### config.mk
export PLATFORM = ihp-sg13g2
export DESIGN_NAME = mult8x8_seq
export DESIGN_NICKNAME = d
export VERILOG_FILES = /design/src/rtl/mult8x8_seq.sv
export SDC_FILE = /design/constraint.sdc
export NUM_CORES = 1
export LEC_CHECK = 0
export BUFFER_PORTS_ARGS = -buffer_cell sg13g2_buf_1
export CAP_MARGIN = 25
export CORE_AREA = 35 35 154 157
export CTS_CLUSTER_SIZE = 7
export DETAILED_ROUTE_END_ITERATION = 7
export DIE_AREA = 0 0 189 192
export GPL_TIMING_DRIVEN = 1
export SYNTH_ARGS = -nofsm -noshare
export SYNTH_HDL_FRONTEND = slang
export SYNTH_SLANG_ARGS = --single-unit
### constraint.sdc
create_clock -name clk -period 5 [get_ports clk]
set_input_delay 1 -clock clk [delete_from_list [all_inputs] [get_ports clk]]
set_output_delay 1 -clock clk [all_outputs]
set_load 0.03 [all_outputs]
### src/rtl/mult8x8_seq.sv
// mult8x8_seq: sequential 8x8 unsigned multiplier accumulating four 4x4 partial products.
module mult8x8_seq (
  input  logic        clk,
  input  logic        rst_n,
  input  logic        start,
  input  logic [7:0]  dataa,
  input  logic [7:0]  datab,
  output logic [15:0] product,
  output logic        done,
  output logic [2:0]  state_out
);
  typedef enum logic [2:0] {IDLE = 3'b000, LSB = 3'b001, MID = 3'b010, MSB = 3'b011, ERR = 3'b100} state_t;
  state_t      r_state;
  logic [7:0]  r_a, r_b;
  logic [15:0] r_acc;
  logic [1:0]  r_cnt;
  logic        r_done;
  logic [3:0]  w_x, w_y;
  logic [7:0]  w_pp;
  logic [1:0]  w_sh;
  logic [15:0] w_term;
  // cnt bit 0 picks the multiplicand nibble, bit 1 the multiplier nibble
  assign w_x       = r_cnt[0] ? r_a[7:4] : r_a[3:0];
  assign w_y       = r_cnt[1] ? r_b[7:4] : r_b[3:0];
  assign w_pp      = w_x * w_y;
  assign w_sh      = {r_cnt[1] & r_cnt[0], r_cnt[1] ^ r_cnt[0]};
  assign w_term    = {8'b0, w_pp} << {w_sh, 2'b00};
  assign product   = r_acc;
  assign done      = r_done;
  assign state_out = r_state;
  always_ff @(posedge clk or negedge rst_n)
    if (!rst_n) begin
      r_state <= IDLE;
      r_a     <= '0;
      r_b     <= '0;
      r_acc   <= '0;
      r_cnt   <= '0;
      r_done  <= 1'b0;
    end else begin
      case (r_state)
        IDLE: if (start) begin
          r_a     <= dataa;
          r_b     <= datab;
          r_acc   <= '0;
          r_cnt   <= '0;
          r_done  <= 1'b0;
          r_state <= LSB;
        end
        LSB, MID, MSB: if (start) begin
          r_acc   <= '0;
          r_cnt   <= '0;
          r_done  <= 1'b0;
          r_state <= ERR;
        end else begin
          r_acc   <= r_acc + w_term;
          r_cnt   <= r_cnt + 2'd1;
          r_done  <= r_state == MSB;
          r_state <= r_state == LSB ? MID : r_state == MSB ? IDLE : (r_cnt == 2'd1 ? MID : MSB);
        end
        ERR: r_state <= start ? ERR : IDLE;
        default: r_state <= IDLE;
      endcase
    end
endmodule

; Yosys cells after proc, flatten, opt, wreduce, memory -nomap -nowiden
; Cells that the tools add are included.
[word_totals]
regBits = 38
out_inout_bits = 20
[op_classes]
shifts = 1
n_eq_ne = 6
multipliers = 1
n_mux = 18
add_sub_neg = 2
n_reduce_logical = 5
bitwise = 2
[ops]
columns = cell, count
row1 = 2-to-1 mux 16 bit, 2
row2 = case mux 16 bit (2 select lines), 1
row3 = adder 16 bit, 1
row4 = << shifter 8 x 4 -> 16 bit, 1
row5 = 2-to-1 mux 3 bit, 3
row6 = case mux 3 bit (3 select lines), 1
row7 = multiplier 4 x 4 -> 8 bit, 1
row8 = 2-to-1 mux 2 bit, 4
row9 = 2-to-1 mux 4 bit, 2
row10 = "equality test 3 x 2 -> 1 bit, second input constant", 2
row11 = case mux 2 bit (2 select lines), 1
row12 = AND reduction 2 bit, 2
row13 = "equality test 3 x 1 -> 1 bit, second input constant", 1
row14 = "equality test 3 bit, second input constant", 1
row15 = logical NOT 3 bit, 1
row16 = 2-to-1 mux 1 bit, 3
row17 = OR reduction 3 bit, 1
row18 = "adder 2 x 1 -> 2 bit, second input constant", 1
row19 = "equality test 2 x 1 -> 1 bit, second input constant", 1
row20 = "!= test 2 bit, second input constant", 1
row21 = case mux 1 bit (2 select lines), 1
row22 = nonzero test 2 bit, 1
row23 = bitwise AND 1 bit, 1
row24 = bitwise XOR 1 bit, 1

; Logic depth before layout (Yosys ltp)
; Gate-level depths: netlist of the first run.
[logic_depth]
word_depth = 6
mapped_depth = 25

; Least setup slack after synthesis of the first run
; OpenSTA, ideal clock, no wires.
[synth_path]
path_type = register -> register
start = register r_cnt[0]
end = register r_acc[15] (netlist: product[15])
setup_time_ns = 0.118
slack_ns = 1.788
t_arrival_ns = 3.093
path_buffers = 4
stages_incl_launch_ff = 24
t_required_ns = 4.882
cell_sequence = dfrbpq_1 buf_8 mux2_2 buf_8 nand2_2 xnor2_1 a221oi_1 mux2_2 buf_8 xnor2_1 xnor2_1 a221oi_1 nor4_1 nor4_2 a22oi_1 o21ai_1 buf_4 nand3_1 a221oi_1 nor2b_2 o21ai_1 nand4_1 or3_1 nand3_1
[synth_between]
elab_chain_len = 6
[synth_rtl]
columns = item, line
row1 = start: declaration, 16  ; logic [1:0] r_cnt;
row2 = start signal: assignment, 56  ; r_cnt <= r_cnt + 2'd1;
row3 = 2-to-1 mux 4 bit, 23  ; assign w_x = r_cnt[0] ? r_a[7:4] : r_a[3:0];
row4 = multiplier 4 x 4 -> 8 bit, 25  ; assign w_pp = w_x * w_y;
row5 = << shifter 8 x 4 -> 16 bit *, 27  ; assign w_term = {8'b0, w_pp} << {w_sh, 2'b00};
row6 = adder 16 bit *, 55  ; r_acc <= r_acc + w_term;
row7 = 2-to-1 mux 16 bit *, 49  ; LSB, MID, MSB: if (start) begin
row8 = case mux 16 bit (2 select lines) *, 40  ; case (r_state)
row9 = end signal: assignment, 55
row10 = end: declaration, 15  ; logic [15:0] r_acc;
; Every way passes the cells marked *; elsewhere a longest branch is shown, timed or not.
; A chain may end at the register's enable or synchronous reset.

; Worst setup path after layout of the first run
; Ends and elaborated chain as after synthesis.

==> metrics.md, run 1 <==
| Metric | Value |
|---|---|
| CP Capture Type | `flop` |
| Routed WL | `13,360 um` |
| Rows | `31` |
| Part of the Yosys area used for sequential elements | `29.77%` |
| Reg clk slew, reported paths | `0.04 ns` |
| Cells after Synth | `461` |
| Synth Flop Type | `dfrbpq_1` |
| Ant. Diodes | `0` |
| Nets | `527` |
| ANT nets after route | `0` |
| Post-Syn Area | `6254 um^2` |
| Hold_sp | `done` |
| First-pass GRT wire length | `21,450 um` |
| Top post-synthesis cells by count | `49 x o21ai_1, 44 x nand2_1, 38 x dfrbpq_1` |
| H-Tree Depth | `3` |
| Final setup viols | `0` |
| Ports | `39` |
| PortBufs | `38` |
| Worst-Margin Slew | `0.3804 ns` |
| Status | `complete, no violations` |
| HP Class | `reg -> reg` |
| Initial Util | `45.02%` |
| Die ar. | `36,290 um^2` |
| Worst EP arrival | `4.09 ns` |
| Slowest-stage cell, CP | `dfrbpq_1` |
| Worst skew pair latency | `0.23 ns` |
| Post-CTS sizing | `0` |
| Count leader, synth | `o21ai_1` |
| Fin. max-slew vios | `0` |
| Critical path peak fanout | `8` |
| CP delay by family, top | `compound AO/OA/AOI/OAI gates` |
| Net Count, Synth | `480` |
| Reg-to-Reg Start | `r_cnt[0]` |
| Clock sinks | `38` |
| Core area | `13,890 um^2` |
| Die X | `189 um` |
| CP cell instances | `mux2_2, buf_1, buf_1, a21o_1, a21oi_1, a221oi_1, mux2_1, a221oi_1, or2_2, xnor2_1, o21ai_1, a22oi_1, a221oi_1, o21ai_1, nand3_1, a221oi_1, nor2b_2, o21ai_1, nand4_1, o21ai_1, nand3_1` |
| Dominant cells by area after synthesis | `dfrbpq_1 30%, mux2_1 7.3%, o21ai_1 7.1%` |
| Crit Path Class | `reg -> reg` |
| Largest net degree at the start of global routing | `9` |
| Routability cong. | `0.5114` |
| Fin crit period | `3.987 ns` |
| Layout Cells excl Fill | `508` |
| Root buffer cell | `buf_4` |
| TritonCTS clock tree | `built` |
| RSZ-0062 raised after global routing | `no` |
| Fin worst setup slack | `1.013 ns` |
| Cell variety after synth | `37` |
| Number of global-route vias before repair | `3,442` |
| Routed via count | `3,404` |
| Leading area contributor after synthesis | `dfrbpq_1` |
| Dpl ws | `1.111 ns` |
| CP startpoint | `r_cnt[0]` |
| WP data required | `5.11 ns` |
| Tot GR Track Use | `4.958%` |
| Max-fanout violation count | `0` |
| Cts hold-fix bufs | `0` |
| Worst path bufs/invs | `2` |
| Fin crit share | `79.75%` |
| Filler cells | `869` |
| Post-CTS Setup Bufs | `0` |
| DP Cell Count | `497` |
| Total of max-cap violations | `0` |
| Yosys reg bits | `38` |
| Number of CTS-inserted buffers | `9` |
| Layout area overhead | `4.236%` |
| Relative slew slack | `84.83%` |
| Routed WL per cell | `26.29 um` |
| Via-to-Cell Ratio | `6.701` |
| Fmax achieved | `250.8 MHz` |
| Setup tns final | `0 ns` |
| Initial antenna violation count | `0` |
| Max clock buf depth | `2` |
| Synth top area share | `29.77%` |
| GR Overflow Total | `0` |
| Synthesis warning total | `1` |
| Tap cells | `0` |
| Die height | `192 um` |
| DRT iter0 DRCs | `143` |
| Pre-antenna DRT Iters | `4` |
| Critical path's largest stage delay | `0.30 ns` |
| Hold Vio Cnt, Final | `0` |
| DP HPWL | `10,660 um` |
| DR DRC count | `0` |
| Clk_skew | `0.004848 ns` |
| Post-Syn Area per Cell | `13.57 um^2` |
| Share of post-route cells with drive strength above 1 | `4.331%` |
| Critical path launch point type | `flop` |
[state kept, by name, indices dropped and copies added (netlist names)]
name and cells:
done 1, product 16, r_a 8, r_b 8
r_cnt 2, state_out 3
[cells by family after synthesis]
| logic type | share of synthesized area, % |
|---|---|
| xor+xnor | 5.338 |
| flops | 29.77 |
| mux | 8.211 |
| buf+inv | 8.443 |
| compound gates | 20.50 |
| simple gates | 27.74 |
[layer usage]
metal | vias to the layer above | GRT usage (%) | routed length, um
Metal5 | - | 0 | 0
Metal4 | 0 | 0.01208 | 514
Metal3 | 109 | 7.927 | 5922
Metal2 | 1548 | 12.36 | 6919
Metal1 | 1747 | - | -
[final timing paths]
| path | endpoint | slack (ns) | cells past startpoint |
|---|---|---|---|
| max in group asynchronous | r_a[6] | 3.40 | 3 |
| hold / removal | done | 0.31 | 2 |
| setup / recovery | product[15] | 1.01 | 21 |
| min in group asynchronous | product[9] | 1.07 | 1 |
| setup reg to reg | product[15] | 1.01 | 21 |
| hold reg to reg | done | 0.31 | 2 |
[cell type report]
type	instances	area, um^2	area share, %
inverters	21	114.3	1.753
clock inverters	2	10.89	0.1670
flip-flops and latches	38	1862	28.56
repair buffers	74	537.1	8.238
multi-input cells	364	3865	59.28
clock buffers	9	130.6	2.004
[cell usage in the layout (no fill, tap or decap)]
master	Yosys	layout
xor2_1	8	8
inv_1	21	23
nand4_1	5	5
a21oi_2	1	1
and2_1	15	15
nor4_1	5	5
a221oi_1	12	12
nand3b_1	10	10
mux2_1	25	25
and4_1	2	2
or2_1	4	4
o21ai_1	49	49
buf_1	17	74
buf_4	5	9
nor2b_1	7	7
nand2b_1	7	7
a22oi_1	12	12
nor3_1	18	18
a21oi_1	32	32
nand3_1	22	22
dfrbpq_1	38	38
mux2_2	3	3
nand2_2	2	2
a21o_1	18	18
nor2_1	29	29
or4_1	1	1
nand2_1	44	44
nor2b_2	1	1
nor4_2	2	2
xnor2_1	15	15
or3_1	8	8
and3_1	3	3
and3_2	1	1
nor2_2	2	2
or2_2	1	1
[per-stage QoR]
stage | utilization (%) | hold WS (ns) | area (um^2)
after global routing | 46.92 | 0.3374 | 6519
after global placement | 45.91 | 0.2949 | 6378
final | 46.92 | 0.3110 | 6519
after CTS | 46.92 | 0.3137 | 6519
after detailed placement | 45.91 | 0.3066 | 6378
after floorplan | - | 0.2988 | 6254
[worst reg2reg max path: cells and delay by family (launching register included)]
family / cells / stage delay [ns]
xor+xnor: 1 / 0.21
compound gates: 11 / 1.92
flops: 1 / 0.30
simple gates: 5 / 0.67
mux: 2 / 0.44
buf+inv: 2 / 0.33
Power of run 1 is not shown: default switching activity piles up to over one toggle a cycle in this logic, so the estimate is an artifact.
==> run 2: changes to the inputs <==
ABC_AREA = 1   (was default)
CORE_AREA = 35 35 143 146   (was 35 35 154 157)
DIE_AREA = 0 0 178 181   (was 0 0 189 192)
clock period = 3.7 ns   (was 5 ns; I/O delays follow)
==> metrics.md, run 2 <==
| Metric | Value |
|---|---|
| Clk_skew | `0.007291 ns (+0.002443 ns)` |
| Metal2 wire length | `5139 um (-26%)` |
| Rows | `28 (-9.7%)` |
| Die ar. | `32,220 um^2 (-11%)` |
| CP delay by family, top | `simple AND/OR/NAND/NOR gates` |
| GR Overflow Total | `0 (unchanged)` |
| Fin crit period | `3.137 ns (-0.8505 ns)` |
| Yosys reg bits | `38 (unchanged)` |
| Synthesis warning total | `1 (unchanged)` |
| Net Count, Synth | `426 (-11%)` |
| Status | `complete, no violations` |
| Nets | `484 (-8.2%)` |
| Total of max-cap violations | `0 (unchanged)` |
| Part of the Yosys area used for sequential elements | `36.22% (+6.4 points)` |
| Ant. Diodes | `0 (unchanged)` |
| Hold-critical path depth | `2 (unchanged)` |
| Largest net degree at the start of global routing | `9 (unchanged)` |
| Most common cell after layout, fill and taps aside | `nand2_1` |
| TritonCTS clock tree | `built` |
| Worst EP arrival | `3.25 ns (-0.84 ns)` |
| RSZ-0062 raised after global routing | `no` |
| Setup tns final | `0 ns (unchanged)` |
| Reg clk slew, reported paths | `0.05 ns (about the same)` |
| Crit Path Class | `reg -> reg` |
| Routed WL per cell | `20.80 um (-21%)` |
| Max clock buf depth | `2 (unchanged)` |
| Ports | `39 (unchanged)` |
| Routed WL | `9674 um (-28%)` |
| Via-to-Cell Ratio | `5.538 (-17%)` |
| CP Capture Type | `flop` |
| Leading area contributor after synthesis | `dfrbpq_1` |
| Hold Vio Cnt, Final | `0 (unchanged)` |
| Routability cong. | `0.4984 (-2.5%)` |
| Routed via count | `2,575 (-24%)` |
| Area of the multi-input gates | `2811 um^2 (-27%)` |
| Synth top area share | `36.22% (+6.4 points)` |
| Worst-Margin Slew | `0.2659 ns (-0.1144 ns)` |
| PortBufs | `38 (unchanged)` |
| Dominant cells by area after synthesis | `dfrbpq_1 36%, nand2_1 11%, nand3_1 6.2%` |
| Share of post-route cells with drive strength above 1 | `8.817% (+4.5 points)` |
| DP HPWL | `8109 um (-24%)` |
| Critical Path Stages | `34 (+62%)` |
| HP Class | `reg -> reg` |
| Count leader, synth | `nand2_1` |
| Post-Syn Area per Cell | `12.63 um^2 (-6.9%)` |
| Metal3 WL | `4348 um (-27%)` |
| DR DRC count | `0 (unchanged)` |
| Post-CTS sizing | `0 (unchanged)` |
| Synth Flop Type | `dfrbpq_1` |
| H-Tree Depth | `3 (unchanged)` |
| ANT nets after route | `0 (unchanged)` |
| Critical path peak fanout | `7 (-1)` |
| Cells after Synth | `407 (-12%)` |
| Tap cells | `0 (unchanged)` |
| Critical path launch point type | `flop` |
| Top post-synthesis cells by count | `80 x nand2_1, 50 x inv_1, 38 x dfrbpq_1` |
| Commonest non-fill, non-tap cells in the layout | `80 x nand2_1, 54 x buf_1, 52 x inv_1` |
| Cts hold-fix bufs | `0 (unchanged)` |
| Crit path top cell by count | `nand2_1` |
| Fin crit share | `84.78% (+5.0 points)` |
| Filler cells | `715 (-18%)` |
| Clock sinks | `38 (unchanged)` |
| Max-fanout violation count | `0 (unchanged)` |
| Max FFs per register | `16 (unchanged)` |
| Number of global-route vias before repair | `2,578 (-25%)` |
| Root buffer cell | `buf_4` |
| Reg2Reg Depth | `34 (+62%)` |
| Highest Signal Layer | `Metal4` |
| Slowest-stage cell, CP | `dfrbpq_1` |
| Worst skew pair latency | `0.23 ns (about the same)` |
| Cell variety after synth | `28 (-24%)` |
| Die height | `181 um (-5.7%)` |
| WP data required | `3.81 ns (-1.30 ns)` |
| Pre-antenna DRT Iters | `4 (unchanged)` |
| Initial antenna violation count | `0 (unchanged)` |
| Fmax achieved | `318.8 MHz (+27%)` |
| Worst path bufs/invs | `4 (+2)` |
| Layout area overhead | `7.836%` |
| Number of CTS-inserted buffers | `9 (unchanged)` |
| Relative slew slack | `89.39% (+4.6 points)` |
| Final setup viols | `0 (unchanged)` |
| Initial Util | `45.17% (+0.15 points)` |
| Post-Syn Area | `5140 um^2 (-18%)` |
| First-pass GRT wire length | `15,700 um (-27%)` |
| Core area | `11,380 um^2 (-18%)` |
| DRT iter0 DRCs | `109 (-24%)` |
| Critical path's largest stage delay | `0.22 ns (-0.08 ns)` |
| Fin. max-slew vios | `0 (unchanged)` |
| Tot GR Track Use | `4.204% (-0.75 points)` |
| Sequential Area | `1862 um^2 (unchanged)` |
| Post-CTS Setup Bufs | `0 (unchanged)` |
| Die X | `178 um (-5.8%)` |
| Metal4 wire len | `186 um (-64%)` |
run 2: worst min-delay path, cell delays in order (launching register included):
cell      delay, ns
dfrbpq_1       0.18
inv_1          0.03
o21ai_1        0.05
run 2: logic make-up after synthesis:
family | share of synthesized area (%)
XOR/XNOR | 3.671
multiplexers | 3.177
AND/OR/NAND/NOR | 34.87
flip-flops | 36.22
AO/OA/AOI/OAI | 12.95
buffers and inverters | 9.107
run 2: final cells by class:
class	instances	share of cell area [%]
inverters	57	6.088
repair buffers	54	7.070
multi-input cells	305	50.70
clock buffers	9	2.357
flip-flops and latches	38	33.58
clock inverters	2	0.1964
run 2: path summary, 6_finish.rpt:
check                      slack [ns]     endpoint      from
setup / recovery                 0.56  product[15]  r_cnt[0]
hold / removal                   0.30         done      done
setup reg to reg                 0.56  product[15]  r_cnt[0]
hold reg to reg                  0.30         done      done
max in group asynchronous        2.42   product[8]     rst_n
min in group asynchronous        0.77       r_b[1]     rst_n
run 2: routing by layer:
metal,GRT usage (%),vias up
Metal5,0,-
Metal4,0,0
Metal3,7.110,38
Metal2,9.952,1087
Metal1,-,1450
run 2: stage by stage:
step	util (%)	area [um^2]	setup WS [ns]	hold WS, ns	std cells
finish	48.71	5543	0.5631	0.3001	465
global route	48.71	5543	0.1812	0.3177	465
CTS	48.71	5543	0.5699	0.3062	465
detailed placement	47.46	5401	0.6085	0.2964	454
global placement	47.46	5401	0.6445	0.2870	454
floorplan	-	5140	1.177	0.2715	407
Power of run 2 is left out for the same reason.
==> run 3: changes to the inputs <==
PLACE_DENSITY = 0.67   (was default)
clock period = 2.6 ns   (was 3.7 ns; I/O delays follow)
==> metrics.md, run 3 (synthesized netlist as in run 2, its figures left out) <==
| Metric | Value |
|---|---|
| Critical path launch point type | `flop` |
| DRT iter0 DRCs | `121 (+11%)` |
| Crit path top cell by count | `nand2_2` |
| Die ar. | `32,220 um^2 (unchanged)` |
| Reg clk slew, reported paths | `0.04 ns (about the same)` |
| Area of the multi-input gates | `2898 um^2 (+3.1%)` |
| Worst skew pair latency | `0.23 ns (about the same)` |
| DR DRC count | `0 (unchanged)` |
| Metal2 Track Usage GR | `12.24% (+2.3 points)` |
| Max-fanout violation count | `0 (unchanged)` |
| Number of global-route vias before repair | `2,969 (+15%)` |
| RSZ-0062 raised after global routing | `yes` |
| ANT nets after route | `0 (unchanged)` |
| PortBufs | `38 (unchanged)` |
| Initial Util | `45.17% (unchanged)` |
| GR Metal4 Demand/Resource | `0% (unchanged)` |
| Fin. max-slew vios | `0 (unchanged)` |
| Tot GR Track Use | `4.803% (+0.60 points)` |
| Total of max-cap violations | `0 (unchanged)` |
| Max FFs per register | `16 (unchanged)` |
| Clk_skew | `0.005892 ns (-0.001399 ns)` |
| Critical path peak fanout | `5 (-2)` |
| Dpl ws | `-0.1362 ns (-0.7447 ns)` |
| Failing checks | `setup timing` |
| Fin worst setup slack | `-0.1638 ns (-0.7269 ns)` |
| Rows | `28 (unchanged)` |
| Layout area overhead | `22.63%` |
| Via-to-Cell Ratio | `5.329 (-3.8%)` |
| Die X | `178 um (unchanged)` |
| CP delay by family, top | `simple AND/OR/NAND/NOR gates` |
| WP data required | `2.72 ns (-1.09 ns)` |
| Fin area | `6303 um^2 (+14%)` |
| Sequential Area | `1865 um^2 (+0.19%)` |
| Relative slew slack | `83.24% (-6.2 points)` |
| Status | `complete, but fails checks` |
| Ports | `39 (unchanged)` |
| Routed WL | `11,140 um (+15%)` |
| CP Capture Type | `flop` |
| Worst EP arrival | `2.88 ns (-0.37 ns)` |
| Critical path's largest stage delay | `0.22 ns (about the same)` |
| Fin crit share | `106.3% (+22 points)` |
| DP HPWL | `8961 um (+11%)` |
| Core area | `11,380 um^2 (unchanged)` |
| Largest net degree at the start of global routing | `9 (unchanged)` |
| Slowest-stage cell, CP | `dfrbpq_2` |
| Share of post-route cells with drive strength above 1 | `12.84% (+4.0 points)` |
| Root buffer cell | `buf_4` |
| Most common cell after layout, fill and taps aside | `buf_1` |
| Commonest non-fill, non-tap cells in the layout | `135 x buf_1, 69 x nand2_1, 52 x inv_1` |
| Worst-Margin Slew | `0.4203 ns (+0.1543 ns)` |
| Tap cells | `0 (unchanged)` |
| Number of CTS-inserted buffers | `9 (unchanged)` |
| Worst path bufs/invs | `5 (+1)` |
| Cts hold-fix bufs | `0 (unchanged)` |
| Ant. Diodes | `0 (unchanged)` |
| Fin crit period | `2.764 ns (-0.3731 ns)` |
| Filler cells | `687 (-3.9%)` |
| Pre-antenna DRT Iters | `4 (unchanged)` |
| Die height | `181 um (unchanged)` |
| Routed WL per cell | `20.14 um (-3.2%)` |
| First-pass GRT wire length | `18,020 um (+15%)` |
| HP Class | `reg -> reg` |
| Grt peak-use layer | `Metal2` |
| Nets | `572 (+18%)` |
| Final setup viols | `6 (+6)` |
| Routability cong. | `0.5031 (+0.94%)` |
| TritonCTS clock tree | `built` |
| Post-Place Cell Area | `5870 um^2 (+8.7%)` |
| GR Overflow Total | `0 (unchanged)` |
| Hold Slack | `0.3035 ns (+0.003461 ns)` |
| Max clock buf depth | `2 (unchanged)` |
| Clock sinks | `38 (unchanged)` |
| Crit Path Class | `reg -> reg` |
| Initial antenna violation count | `0 (unchanged)` |
| Routed via count | `2,947 (+14%)` |
| Metal3 Use GR | `7.413% (+0.30 points)` |
| H-Tree Depth | `3 (unchanged)` |
| Hold Vio Cnt, Final | `0 (unchanged)` |
| Fmax achieved | `361.8 MHz (+13%)` |
## run 3: repair_timing
action | in CTS | in global routing
resized for setup | 14 | 15
gates cloned | 0 | 0
pin swaps | 15 | 6
setup buffers | 33 | 6
setup endpoints to repair | 5 | 8
## run 3: worst register-to-register path, delay by kind of cell, from the launching register on
family / cells / stage delay [ns]
buf+inv: 5 / 0.28
compound gates: 3 / 0.33
xor+xnor: 3 / 0.44
simple gates: 22 / 1.39
flops: 1 / 0.22
## run 3: final timing paths
path / cells after the start / start / slack [ns] / to
hold reg to reg: 2 / r_b[1] / 0.30 / r_b[1]
setup / recovery: 33 / r_cnt[1] / -0.16 / product[14]
min in group asynchronous: 1 / rst_n / 0.63 / r_b[5]
setup reg to reg: 33 / r_cnt[1] / -0.16 / product[14]
hold / removal: 2 / r_b[1] / 0.30 / r_b[1]
max in group asynchronous: 3 / rst_n / 1.43 / product[11]
## run 3: metrics by stage
stage | util, % | std cells | TNS, ns
floorplan | - | 407 | 0
global placement | 51.58 | 516 | -0.06519
detailed placement | 51.58 | 516 | -0.4719
CTS | 55.39 | 560 | -0.03022
global route | 55.39 | 553 | -2.294
finish | 55.39 | 553 | -0.6692
## run 3: layout make-up
| class | instances | share of cell area [%] |
|---|---|---|
| Clock inverter | 2 | 0.1727 |
| Sequential cell | 38 | 29.59 |
| Multi-Input combinational cell | 305 | 45.97 |
| Timing Repair Buffer | 142 | 16.78 |
| Inverter | 57 | 5.412 |
| Clock buffer | 9 | 2.073 |
## run 3: per-layer routing
metal / vias up / part of all wire, % / wire length (um)
Metal2: 1263 / 55 / 6175
Metal3: 55 / 42 / 4666
Metal5: - / 0 / 0
Metal4: 0 / 2.6 / 294
Metal1: 1629 / - / -
Power of run 3 is left out for the same reason.
